### config.mk
export PLATFORM = asap7
export DESIGN_NAME = fft_frame_ctrl
export DESIGN_NICKNAME = d
export VERILOG_FILES = /design/src/rtl/fft_frame_ctrl.sv
export SDC_FILE = /design/constraint.sdc
export NUM_CORES = 1
export LEC_CHECK = 0
export BUFFER_PORTS_ARGS = -buffer_cell BUFx2_ASAP7_75t_R
export CORE_MARGIN = 1
export CORE_UTILIZATION = 45
export CORNER = TC
export DETAILED_ROUTE_END_ITERATION = 16
export PLACE_DENSITY = 0.72
export RECOVER_POWER = 25
export SLEW_MARGIN = 10
export SYNTH_ARGS = -nofsm -noshare
export SYNTH_HDL_FRONTEND = slang
export SYNTH_SLANG_ARGS = --single-unit
### constraint.sdc
# times in ps, capacitances in fF
create_clock -name clk -period 580 [get_ports clk]
set_input_delay 58 -clock clk [delete_from_list [all_inputs] [get_ports clk]]
set_output_delay 58 -clock clk [all_outputs]
set_load 2 [all_outputs]
### src/rtl/fft_frame_ctrl.sv
// fft_frame_ctrl: frame sequencer that wraps one parallel N-point FFT.
// It collects N serial samples into a frame, holds the frame on fft_data_in
// while the FFT pipeline settles, captures fft_data_out, then streams the
// result out serially with a last flag.
// Optional build macro: FFT_CTRL_BITREV_EN -- when defined, results are read
// out in bit-reversed index order (natural frequency order for the FFT).
`timescale 1ns/1ps

module fft_frame_ctrl #(
    parameter int N            = 4,
    parameter int SAMPLE_WIDTH = 16,
    parameter int FFT_LATENCY  = 1,
    parameter int CNT_WIDTH    = 16
) (
    input  logic                      clk,
    input  logic                      rst,
    input  logic                      flush,
    input  logic                      s_valid,
    output logic                      s_ready,
    input  logic [SAMPLE_WIDTH-1:0]   s_data,
    output logic [N*SAMPLE_WIDTH-1:0] fft_data_in,
    input  logic [N*SAMPLE_WIDTH-1:0] fft_data_out,
    output logic                      m_valid,
    input  logic                      m_ready,
    output logic [SAMPLE_WIDTH-1:0]   m_data,
    output logic                      m_last,
    output logic                      busy,
    output logic [CNT_WIDTH-1:0]      frame_count
);

    localparam int IDX_W  = $clog2(N);
    localparam int WAIT_W = (FFT_LATENCY < 2) ? 1 : $clog2(FFT_LATENCY + 1);

    typedef enum logic [1:0] {
        ST_COLLECT,
        ST_WAIT,
        ST_DRAIN
    } state_t;

    state_t                  state;
    state_t                  state_nxt;
    logic [IDX_W-1:0]        wr_idx;
    logic [IDX_W-1:0]        rd_idx;
    logic [IDX_W-1:0]        rd_sel;
    logic [WAIT_W-1:0]       wait_cnt;
    logic [SAMPLE_WIDTH-1:0] in_buf  [N];
    logic [SAMPLE_WIDTH-1:0] out_buf [N];

    logic s_hs;
    logic m_hs;
    logic in_last;
    logic out_last;
    logic wait_done;

    assign s_hs      = s_valid & s_ready;
    assign m_hs      = m_valid & m_ready;
    assign in_last   = (wr_idx == IDX_W'(N - 1));
    assign out_last  = (rd_idx == IDX_W'(N - 1));
    assign wait_done = (wait_cnt == WAIT_W'(FFT_LATENCY));

    // The FFT sees the input buffer directly, so its input is registered and
    // stays frozen outside COLLECT.
    for (genvar i = 0; i < N; i++) begin : g_pack
        assign fft_data_in[i*SAMPLE_WIDTH +: SAMPLE_WIDTH] = in_buf[i];
    end

`ifdef FFT_CTRL_BITREV_EN
    // Reverse the read index bits so results leave in natural frequency order.
    always_comb begin
        rd_sel = '0;
        for (int b = 0; b < IDX_W; b++) begin
            rd_sel[b] = rd_idx[IDX_W-1-b];
        end
    end
`else
    assign rd_sel = rd_idx;
`endif

    // State register.
    always_ff @(posedge clk) begin
        // NOTE: sequential state is always updated with non-blocking
        // assignments so every register samples pre-edge values.
        if (rst) begin
            state <= ST_COLLECT;
        end else begin
            state <= state_nxt;
        end
    end

    // Next-state logic: collect N samples, wait out the FFT, drain N results.
    always_comb begin
        // NOTE: default assignment first so no path leaves state_nxt unassigned
        // and no latch is inferred.
        state_nxt = state;
        case (state)
            ST_COLLECT: if (s_hs && !flush && in_last) state_nxt = ST_WAIT;
            ST_WAIT:    if (wait_done)                 state_nxt = ST_DRAIN;
            ST_DRAIN:   if (m_hs && out_last)          state_nxt = ST_COLLECT;
            default:                                   state_nxt = ST_COLLECT;
        endcase
    end

    // Output decode from the current state and read index.
    always_comb begin
        s_ready = 1'b0;
        m_valid = 1'b0;
        m_last  = 1'b0;
        m_data  = '0;
        if (state == ST_COLLECT) begin
            s_ready = 1'b1;
        end
        if (state == ST_DRAIN) begin
            m_valid = 1'b1;
            m_last  = out_last;
            m_data  = out_buf[rd_sel];
        end
        busy = (state != ST_COLLECT) || (wr_idx != '0);
    end

    // Datapath: indices, latency counter, frame buffers and frame counter.
    always_ff @(posedge clk) begin
        if (rst) begin
            wr_idx      <= '0;
            rd_idx      <= '0;
            wait_cnt    <= '0;
            frame_count <= '0;
            // NOTE: both buffers are reset because fft_data_in and m_data must
            // read zero after reset; this forces a resettable flop per bit.
            for (int i = 0; i < N; i++) begin
                in_buf[i]  <= '0;
                out_buf[i] <= '0;
            end
        end else begin
            case (state)
                ST_COLLECT: begin
                    // flush wins over a simultaneous handshake: sample dropped.
                    if (flush) begin
                        wr_idx <= '0;
                    end else if (s_hs) begin
                        in_buf[wr_idx] <= s_data;
                        if (in_last) begin
                            wr_idx   <= '0;
                            wait_cnt <= '0;
                        end else begin
                            wr_idx <= wr_idx + 1'b1;
                        end
                    end
                end
                ST_WAIT: begin
                    if (wait_done) begin
                        for (int i = 0; i < N; i++) begin
                            out_buf[i] <= fft_data_out[i*SAMPLE_WIDTH +: SAMPLE_WIDTH];
                        end
                        rd_idx <= '0;
                    end else begin
                        wait_cnt <= wait_cnt + 1'b1;
                    end
                end
                ST_DRAIN: begin
                    if (m_hs) begin
                        if (out_last) begin
                            rd_idx      <= '0;
                            frame_count <= frame_count + 1'b1;
                        end else begin
                            rd_idx <= rd_idx + 1'b1;
                        end
                    end
                end
                default: begin
                    wr_idx <= '0;
                end
            endcase
        end
    end

endmodule

# --- Word-level counts from Yosys, hierarchy flattened ---
# Memory sizes are Yosys's and may differ from the RTL's. A register that Yosys moved wholly into a read port is not among the register bits.
# Cells that the tools add are included.
totals:
  reg_bits: 23
  ram_bits: 128
  input_bits: 85
  out_inout_bits: 100
  wordCells: 88
  n_memories: 2
classes:
  addsub: 4
  eq_ne: 12
  muxes: 41
  bitwise: 7
  n_reduce_logical: 17
memory_table:
  columns: ["memory", "depth", "width", "read_ports", "rd_ports_with_merged_regs", "write_ports", "line_no", "rtl"]
  rows:
  - ["in_buf", 4, 16, 4, 0, 4, "46", "logic [SAMPLE_WIDTH-1:0] in_buf [N];"]
  - ["out_buf", 4, 16, 1, 1, 4, "47", "logic [SAMPLE_WIDTH-1:0] out_buf [N];"]
op_table:
  columns: ["cell", "count"]
  rows:
  - ["$mux W16", 6]
  - ["$mux W2", 12]
  - ["$mux W1", 19]
  - ["$add A16 B1 Y16 const B", 1]
  - ["$reduce_or A16 Y1", 1]
  - ["$ne A2 B2 Y1 const B", 7]
  - ["$reduce_and A3 Y1", 3]
  - ["$pmux W2 S2", 2]
  - ["$reduce_bool A2 Y1", 4]
  - ["$eq A2 B2 Y1 const B", 3]
  - ["$pmux W2 S3", 1]
  - ["$add A2 B1 Y2 const B", 2]
  - ["$or A1 B1 Y1", 4]
  - ["$reduce_and A4 Y1", 1]
  - ["$logic_and A1 B1 Y1", 3]
  - ["$ne A3 B3 Y1 const B", 1]
  - ["$and A1 B1 Y1", 2]
  - ["$eq A2 B1 Y1 const B", 1]
  - ["$logic_not A2 Y1", 1]
  - ["$pmux W1 S2", 1]
  - ["$reduce_and A2 Y1", 1]
  - ["$reduce_or A2 Y1", 1]
  - ["$add A1 B1 Y1 const B", 1]
  - ["$logic_not A1 Y1", 1]
  - ["other kinds (2)", 2]

# --- Depth between registers and ports, before layout ---
# Gate-level depths: netlist (run 1).
depth:
  word_depth: 10
  mapped_depth: 7
  depth_no_buf: 6

# --- Worst setup path after synthesis (run 1) ---
# Ideal clock, no wire load.
synth_path:
  kind: "flip-flop to flip-flop"
  start: "reg rd_idx[0]"
  end: "reg frame_count[6]"
  setup_ps: 20.2
  arrival_ps: 251.6
  required_time_ps: 559.8
  slack_ps: 308.3
  stages_incl_launch_ff: 7
  path_buffers: 1
  synth_period_minus_slack_ps: 271.7
  cell_sequence: "DFFHQNx1 -> OR3x1 -> OR4x1 -> BUFx6f -> OR3x1 -> OAI21x1 -> AND3x2"
synth_via:
  elab_chain_cells: 2
synth_lines:
  columns: ["item", "line_no", "rtl"]
  rows:
  - ["start, declared", "43", "logic [IDX_W-1:0] rd_idx;"]
  - ["start signal, assigned", "165", "rd_idx <= rd_idx + 1'b1;"]
  - ["$eq A2 B2 Y1", "58", "assign out_last = (rd_idx == IDX_W'(N - 1));"]
  - ["$reduce_and A3 Y1 (no line)", null, null]
  - ["end signal, assigned", "163", "frame_count <= frame_count + 1'b1;"]
  - ["end, declared", "28", "output logic [CNT_WIDTH-1:0] frame_count"]
# No other way between the ends.
# A chain may end at the register's enable or synchronous reset.

==> results of run 1 <==
==> final cells by class <==
type	instances	area [um^2]
well taps	108	3.15
repair buffers	267	20.0
inverters	126	5.53
flip-flops and latches	153	44.6
clock inverters	12	2.90
clock buffers	20	4.36
multi-input cells	411	42.8
fillers	1090	90.8
==> per-stage QoR <==
step	area, um^2	utilization (%)	std cells	total power [mW]	setup WS (ps)
4_1_cts	119	55.4	1036	0.681	138
5_1_grt	123	57.6	1097	0.699	118
6_report	123	57.6	1097	0.685	133
2_1_floorplan	98.1	-	748	0.352	308
3_5_place_dp	110	51.5	989	0.369	220
3_3_place_gp	110	51.5	989	0.369	225
==> sequential cells by signal (all words and copies together), names as in the netlist, named ones only <==
signal       flops
out_buf         64
rd_idx           2
in_buf          64
wr_idx           2
frame_count     16
wait_cnt         1
state            2
==> critical path: cells and delay by family, from the launching register on <==
kind / cells / cell delay [ps]
flip-flops: 1 / 99
AO/OA/AOI/OAI: 2 / 68
buffers and inverters: 2 / 104
AND/OR/NAND/NOR: 1 / 22
==> logic make-up (layout without fill, tap and decap cells) <==
| group | count (synthesis) | in the layout | synth area share, % |
|---|---|---|---|
| compound gates | 242 | 242 | 27.7 |
| xor+xnor | 6 | 6 | 1.04 |
| buf+inv | 184 | 425 | 10.9 |
| flops | 153 | 153 | 45.5 |
| simple gates | 163 | 163 | 15.0 |
==> synthesized netlist by cell type <==
master	instances	area, um^2
OR3x1	13	1.14
BUFx12f	2	0.525
BUFx2	43	3.13
AND2x2	8	0.700
XNOR2x1	4	0.700
BUFx6f	6	0.875
AND2x4	2	0.292
XNOR2x2	2	0.321
AND3x2	3	0.306
OR5x2	1	0.131
AO22x1	2	0.262
OAI21x1	52	6.07
NAND2x1	104	9.10
AO32x1	15	1.75
BUFx3	7	0.612
INVx1	126	5.51
OA21x2	66	6.74
OA211x2	98	11.4
NOR2x1	2	0.175
OR2x2	8	0.700
OR4x1	8	0.816
AND3x1	11	0.962
OR5x1	3	0.350
DFFHQNx1	153	44.6
AO21x1	5	0.437
AOI21x1	4	0.467
==> report_power, final <==
group	internal, mW	switching (mW)
combinational	0.0242	0.0207
clock	0.173	0.145
sequential	0.318	0.00326
total	0.516	0.169
==> layout by cell type, fill, tap and decap left out, types with 2 or more instances in the layout <==
cell,netlist,routed
BUFx2,43,260
DFFHQNx1,153,152
INVx1,126,125
NAND2x1,104,104
OA211x2,98,98
OA21x2,66,66
OAI21x1,52,52
BUFx10,0,16
AO32x1,15,15
OR3x1,13,13
AND3x1,11,11
OR4x1,8,8
AND2x2,8,8
OR2x2,8,8
AO21x1,5,5
CKINVDCx6p67,0,5
BUFx3,7,5
XNOR2x1,4,4
AOI21x1,4,4
OR5x1,3,3
AND3x2,3,3
BUFx24,0,3
NOR2x1,2,2
AO22x1,2,2
AND2x4,2,2
XNOR2x2,2,2
INVx5,0,2
INVx6,0,2
CKINVDCx5p33,0,2
==> layer usage <==
metal / share of wire (%) / up-vias
M4: 8.7 / 106
M3: 45 / 396
M7: 0 / -
M6: 0 / 0
M2: 42 / 3755
M5: 4.8 / 0
M1: - / 2947
==> timing repair <==
action,CTS,global route
hold endpoints to repair,36,62
setup buffers,0,0
endpoints found under the setup margin,0,0
hold buffers,15,60
==> worst max path at each step <==
stage	startpoint	to	slack [ps]	cells past startpoint
2_1_floorplan	rd_idx[0]	frame_count[6]	308	6
3_3_place_gp	state[0]	in_buf[2][10]	225	6
3_5_place_dp	state[0]	in_buf[2][12]	220	6
4_1_cts	register	m_data[13]	138	5
5_1_grt	register	m_data[13]	118	5
6_report	register	m_data[13]	133	5
==> results.ini, run 1 <==
[critical_path]
critical_path_arrival_ps=389
cp_data_required_time_ps=522
reg2reg_depth=6
end_kind=output port
cp-start-kind=register
timing.rr.end=out_buf[1][12]
path_cells=BUFx3 > NAND2x1 > OA211x2 > OA21x2 > BUFx2
r2r_slack_ps=175
critPathSlowestCell=DFFHQNx2
cp_slowest_stage_delay_ps=99
worstSetupPathType=register to output port
crit_fanout=44
r2r_start=state[1]

[timing]
fin_crit_ps=447
final_hold_viol_count=0
tns_ps=0
setup_viol=0
fmax_ghz=2.24
slew_viol_final=0
rsz0062_at_grt=false
timing.hold.ws_ps=4.75
max_slew.worst_pin.slew_ps=260
finalCritPeriodShare_pct=77.1
finClkSkew_ps=5.65
slew_headroom_pct=18.6

[place]
routabilityCongestion=0.560
port_buffers=184
dp_hpwl_um=1410

[global_route]
grt_usage_pct=8.49
m2_usage_pct=20.6
use_m3_pct=14.5
overflow=0
grt_pass1_wl_um=3100
grt_pass1_vias=6289
grt_max_degree=131
use_m4_pct=3.28
grt_busiest_layer=M2

[min_path]
hold_end=out_buf[2][6]
holdCritStartpoint=fft_data_out[38]
holdPathStages=2
min_path_type=input pin to register

[die]
die_area_um2=281
die_w_um=16.8
std_cell_rows=54
die_y_um=16.8
core_um2=214
ios=185
start_util_pct=45.8

[route]
first_pass_iters=3
antenna_left=0
drt_iter0_drc=175
routed_wl_um=2030
vias_per_cell=6.57
m3_wirelength_um=909
wl_per_cell_um=1.85
vias=7204
m2Wirelength_um=842
drcViolationCount=0
dr_wl_m4_um=177

[power_and_ir_drop]
ir_drop_v=0.00203
p_per_area_mw_per_mm2=5550
p_leak_nw=127

[clocking]
cts_buffers=17
clk_pin_slew_ps=18
cts.sinks=153
clockBufferDepth=2
cts_root_buf=BUFx4
cts_resized=0
cts_tree=done
clk-insertion-delay-late_ps=85
cts_max_level=4

[synth]
synth.avg_cell_area_um2=0.131
synth_area_um2=98.1
synth_cells=748
ys_seq_area_share_pct=45.5
ys_warn_count=1
ys_types=26
syn-num-nets=833
synth_seq_cells=153

[finish]
area_growth_pct=25.8
final_net_count=1061
antenna_cells=0
drive_gt1_share_pct=49.4

[outcome]
status=finished clean

[flow_run]
drv_cap=0

Power figures use the tool's default switching activity.
==> run 2: changes to the inputs <==
Settings changed: ABC_AREA from default to 1, PLACE_DENSITY 0.72 to 0.74.
Clock period 580 ps to 370 ps, I/O delays scaled along.
==> run 2 against run 1 <==
Effect of this change: final area rose by 14%; area after synthesis rose by 4.3%; sequential cell count did not move; core utilization rose by 5.4 points; clock power rose by 52%; die area rose by 3.8%; sequential share of layout area fell by 4.4 points; critical path depth rose by 1; count of clock-buffer cells in the layout did not move; non-clock buffer count rose by 163.
==> results.ini, run 2 <==
[global_route]
grt_pass1_wl_um=3670  ; +18%
use_m4_pct=3.72  ; +0.44 points
m2_usage_pct=21.5  ; +0.88 points
grt_max_degree=65  ; -50%
use_m3_pct=20.0  ; +5.5 points
overflow=0  ; unchanged
grt_usage_pct=9.89  ; +1.4 points
grt_busiest_layer=M2
grt_pass1_vias=7777  ; +24%

[place]
placed_cell_area_um2=117  ; +6.3%
port_buffers=184  ; unchanged
routabilityCongestion=0.552  ; -1.5%
dp_slack_ps=63.0  ; -157 ps
dpl.cell_count=1056  ; +6.8%
dp_hpwl_um=1570  ; +11%

[timing]
slew_viol_final=0  ; unchanged
fmax_ghz=2.81
finClkSkew_ps=10.9  ; +5.21 ps
timing.hold.ws_ps=3.38  ; -1.37 ps
slew_headroom_pct=54.0  ; +35 points
max_slew.worst_pin.slew_ps=147  ; -113 ps
finalCritPeriodShare_pct=96.2
fin_ws_ps=14.0  ; -119 ps
final_hold_viol_count=0  ; unchanged
fin_crit_ps=356
setup_viol=0  ; unchanged

[clocking]
clk_pin_slew_ps=18  ; about the same
cts_tree=done
post-cts-setup-buffers=0  ; unchanged
cts_buffers=17  ; unchanged
clockBufferDepth=2  ; unchanged
cts_root_buf=BUFx4
cts.sinks=153  ; unchanged
cts_max_level=4  ; unchanged
clk-insertion-delay-late_ps=90  ; +5 ps

[power_and_ir_drop]
p_per_area_mw_per_mm2=7830  ; +41%
p_leak_nw=132  ; +3.8%
ir_drop_v=0.00319  ; +57%

[finish]
finalNonFillerCells=1316  ; +20%
biggestRegsByFlops=in_buf (64), out_buf (64), frame_count (16)
final_net_count=1278  ; +20%
fin_area_um2=140  ; +14%
layout_common_cells=BUFx2, INVx1, DFFHQNx1
antenna_cells=0  ; unchanged
area_growth_pct=37.2
drive_gt1_share_pct=45.6  ; -3.8 points
layout_commonest_cell=BUFx2

[synth]
yosys-top-cells-count=INVx1, DFFHQNx1, NAND2x1, AO21x1, AO22x2
yosysTopAreaCellShare_pct=43.6  ; -1.9 points
ys_seq_area_share_pct=43.6  ; -1.9 points
synth_cells=786  ; +5.1%
ys_warn_count=1  ; unchanged
synth_seq_cells=153  ; unchanged
synth_most_common_cell=INVx1
syn-num-nets=871  ; +4.6%
synth_area_um2=102  ; +4.3%
ys_types=25  ; -3.8%
synth.area.top_cells=DFFHQNx1, NAND2x1, AO22x2
synthArstFlopShare_pct=0  ; unchanged
synth_flop_cell=DFFHQNx1
yosys.area.top_type=DFFHQNx1
synth.avg_cell_area_um2=0.130  ; -0.73%

[min_path]
holdPathStages=4  ; +2
holdCritStartpoint=fft_data_out[27]
min_path_type=input pin to register
hold_end=out_buf[1][11]

[critical_path]
cp_common_cell=AO21x1
cp-start-kind=register
cp_slowest_stage_delay_ps=55  ; -44 ps
timing.rr.end=out_buf[0][11]
path_cells=INVx1 > BUFx6f > AO21x1 > AO21x1 > AOI21x1 > BUFx2
critPathSlowestCell=DFFHQNx1
crit_fanout=24  ; -45%
r2r_slack_ps=47  ; -128 ps
worstSetupPathType=register to output port
cp_data_required_time_ps=333  ; -189 ps
reg2reg_depth=6  ; unchanged
r2r_start=state[0]
end_kind=output port
critical_path_arrival_ps=319  ; -70 ps

[die]
start_util_pct=45.9  ; +0.093 points
die_w_um=17.1  ; +1.9%
std_cell_rows=55  ; +1.9%
die_area_um2=292  ; +3.8%
die_y_um=17.1  ; +1.9%
core_um2=223  ; +4.1%
ios=185  ; unchanged

[outcome]
status=finished clean

[flow_run]
drv_cap=0  ; unchanged

[route]
routed_wl_um=2480  ; +22%
drt_iter0_drc=130  ; -26%
wl_per_cell_um=1.88  ; +1.9%
vias_per_cell=6.30  ; -4.1%
drcViolationCount=0  ; unchanged
first_pass_iters=4  ; +1
antenna_left=0  ; unchanged
vias=8285  ; +15%

-- run 2: cell types whose count changed in the layout (fill, tap and decap cells not counted), sizes merged, moves of 24 or more --
cell,delta
AO21,+79
NAND3,+53
OAI21,-43
AO22,+62
BUF,+163
OA211,-98
OA21,-59
INV,+36
AOI21,+24
NOR2,+25
-- run 2: worst max-delay path, delay by kind of cell (launching register included) --
family	cells	cell delay, ps
buffers and inverters	3	101
AOI/OAI and AO/OA	3	68
DFF	1	55
-- run 2: final cells by class --
type / count / area (um^2)
fill: 1021 / 82.5
clock inverter: 12 / 2.48
multi-input combinational: 431 / 47.1
tap: 110 / 3.21
sequential: 153 / 44.6
inverter: 160 / 7.04
timing repair buffer: 430 / 31.9
clock buffer: 20 / 4.08
-- run 2: kinds of logic after synthesis --
group,synth area share (%)
AND/OR/NAND/NOR,24.7
flip-flops,43.6
buffers and inverters,10.4
AO/OA/AOI/OAI,21.3
-- run 2: worst max-delay path by stage --
stage                   from        endpoint  slack, ps  cells after the start
floorplan           state[1]   in_buf[1][10]        107                      7
global placement         rst  out_buf[0][10]         66                      6
detailed placement       rst  out_buf[0][13]         63                      6
CTS                 state[0]       m_data[2]         16                      5
global route        state[0]       m_data[5]         -2                      5
finish              register       m_data[5]         14                      6
-- run 2: power by group --
part	internal [mW]	switching [mW]	leakage [nW]
clock network	0.254	0.228	7.99
registers	0.497	0.00226	33.5
logic	0.0580	0.0598	90.1
total	0.809	0.290	132
-- run 2: per-layer routing --
layer  up-vias  routed length [um]
M5           0                  99
M6           0                   0
M7           -                   0
M1        3324                   -
M3         498                1240
M2        4341                 865
M4         122                 273
-- run 2: through the flow --
step	total power [mW]	util (%)	TNS, ps
after floorplan	0.563	-	0
after detailed placement	0.594	52.6	0
final	1.10	63.0	0
after global routing	1.12	63.0	-2.27
after global placement	0.594	52.6	0
after CTS	1.09	61.0	0
-- run 2: timing repair --
| action | 4_1_cts | 5_1_grt |
|---|---|---|
| hold buffers | 166 | 62 |
| setup endpoints to repair | 0 | 16 |
| hold endpoints to repair | 129 | 65 |
| resized for setup | 0 | 1 |
==> run 3: changes to the inputs <==
Settings changed: PLACE_DENSITY 0.74 to 0.72, SKIP_CTS_REPAIR_TIMING from default to 1.
Clock period 370 ps to 450 ps, I/O delays scaled along.
==> run 3 against run 2 <==
Effect of this change: critical path depth is 1 lower; highest routed layer unchanged; clock power fell by 7.1%; register-to-register slack improved by 68 ps; non-clock buffer count fell by 89; critical endpoint is now m_data[12]; largest power group is now clock.
==> results.ini, run 3 (synthesis results as in run 2) <==
[outcome]
status=finished clean

[timing]
final_hold_viol_count=0  ; unchanged
rsz0062_at_grt=false
fmax_ghz=2.56
max_slew.worst_pin.slew_ps=190  ; +43.0 ps
slew_viol_final=0  ; unchanged
finalCritPeriodShare_pct=86.7
fin_crit_ps=390
slew_headroom_pct=40.6  ; -13 points
setup_viol=0  ; unchanged
timing.hold.ws_ps=7.50  ; +4.12 ps
fin_ws_ps=60.0  ; +46.0 ps
finClkSkew_ps=6.07  ; -4.78 ps
tns_ps=0  ; unchanged

[power_and_ir_drop]
p_per_area_mw_per_mm2=6990  ; -11%
p_clk_share_pct=47.6  ; +3.8 points
power_mw=0.942  ; -14%
power_switching_mw=0.232  ; -20%
p_leak_nw=126  ; -4.2%
ir_drop_v=0.00238  ; -25%
p_int_mw=0.710  ; -12%
comb_power_share_pct=8.8  ; -1.9 points
seqPwrFrac_pct=43.7  ; -1.8 points
swShare_pct=24.7  ; -1.7 points

[place]
port_buffers=184  ; unchanged
dp_slack_ps=126  ; +63.3 ps
dp_hpwl_um=1510  ; -3.3%
routabilityCongestion=0.549  ; -0.56%
dpl.cell_count=1049  ; -0.66%

[clocking]
clockBufferDepth=2  ; unchanged
clk-insertion-delay-late_ps=85  ; -5 ps
cts.sinks=153  ; unchanged
clk_pin_slew_ps=18  ; about the same
cts_buffers=17  ; unchanged
cts_max_level=4  ; unchanged
cts_root_buf=BUFx4
cts_tree=done

[route]
vias_per_cell=6.31  ; +0.25%
wl_per_cell_um=1.85  ; -1.7%
vias=7744  ; -6.5%
drcViolationCount=0  ; unchanged
antenna_left=0  ; unchanged
routed_wl_um=2270  ; -8.4%
drt_iter0_drc=125  ; -3.8%
first_pass_iters=4  ; unchanged

[finish]
ff_latch_area_um2=44.6  ; unchanged
layout_commonest_cell=BUFx2
finalNonFillerCells=1227  ; -6.8%
antenna_cells=0  ; unchanged
area_growth_pct=31.7
nFillCells=1103  ; +8.0%
biggestRegsByFlops=in_buf (64), out_buf (64), frame_count (16)
multi_input_area_um2=47.1  ; unchanged
layout_common_cells=BUFx2, INVx1, DFFHQNx1
final_net_count=1189  ; -7.0%
drive_gt1_share_pct=41.3  ; -4.3 points

[global_route]
grt_pass1_vias=6649  ; -15%
grt_usage_pct=8.86  ; -1.0 points
overflow=0  ; unchanged
grt_pass1_wl_um=3250  ; -11%
grt_max_degree=65  ; unchanged

[critical_path]
crit_family=buffers and inverters
cp-start-kind=register
path_cells=INVx1 > BUFx3 > AO21x1 > AOI21x1 > BUFx2
worstSetupPathType=register to output port
critical_path_arrival_ps=345  ; +26 ps
end_kind=output port
cp_data_required_time_ps=405  ; +72 ps
cp_num_buf_inv=3  ; unchanged
crit_fanout=23  ; -4.2%
critPathSlowestCell=INVx1
cp_slowest_stage_delay_ps=78  ; +23 ps

[min_path]
min_path_type=input pin to register

[die]
core_um2=223  ; unchanged
die_w_um=17.1  ; unchanged
start_util_pct=45.9  ; unchanged
die_y_um=17.1  ; unchanged
ios=185  ; unchanged
die_area_um2=292  ; unchanged
std_cell_rows=55  ; unchanged

[flow_run]
drv_cap=0  ; unchanged

## run 3: path summary, 6_finish.rpt
check,to,slack (ps),start,cells after the start
worst max register to register,out_buf[2][8],115,state[0],6
worst min-delay path,in_buf[3][2],7,s_data[2],3
worst max-delay path,m_data[12],60,register,5
worst min register to register,frame_count[14],53,frame_count[14],1
## run 3: through the flow
step / cell area (um^2) / util [%]
after global routing: 135 / 60.5
final: 135 / 60.5
after CTS: 124 / 55.7
after floorplan: 102 / -
after detailed placement: 117 / 52.3
after global placement: 117 / 52.3
## run 3: layout make-up
| class | count | share of cell area [%] |
|---|---|---|
| Multi-Input combinational cell | 431 | 34.9 |
| Sequential cell | 153 | 33.1 |
| Timing Repair Buffer | 341 | 18.7 |
| Inverter | 160 | 5.21 |
| Clock buffer | 22 | 3.85 |
| Tap cell | 110 | 2.38 |
| Clock inverter | 10 | 1.81 |
## run 3: worst min-delay path, cell delays in order
cell and delay (ps):
BUFx2 15, BUFx2 23, AO21x1 23
## run 3: layer usage
metal	global-route usage (%)	vias to the layer above	routed length, um
M7	0	-	0
M6	0	0	0
M5	3.01	0	103
M4	3.42	121	233
M3	16.4	428	1060
M2	20.9	4049	869
M1	-	3146	-
## run 3: power groups by stage
stage               Combinational (mW)  Clock, mW  Sequential [mW]
floorplan                       0.0377          0            0.425
global placement                0.0614          0            0.426
detailed placement              0.0614          0            0.426
CTS                             0.0618      0.451            0.412
global route                    0.0864      0.464            0.410
finish                          0.0827      0.448            0.411
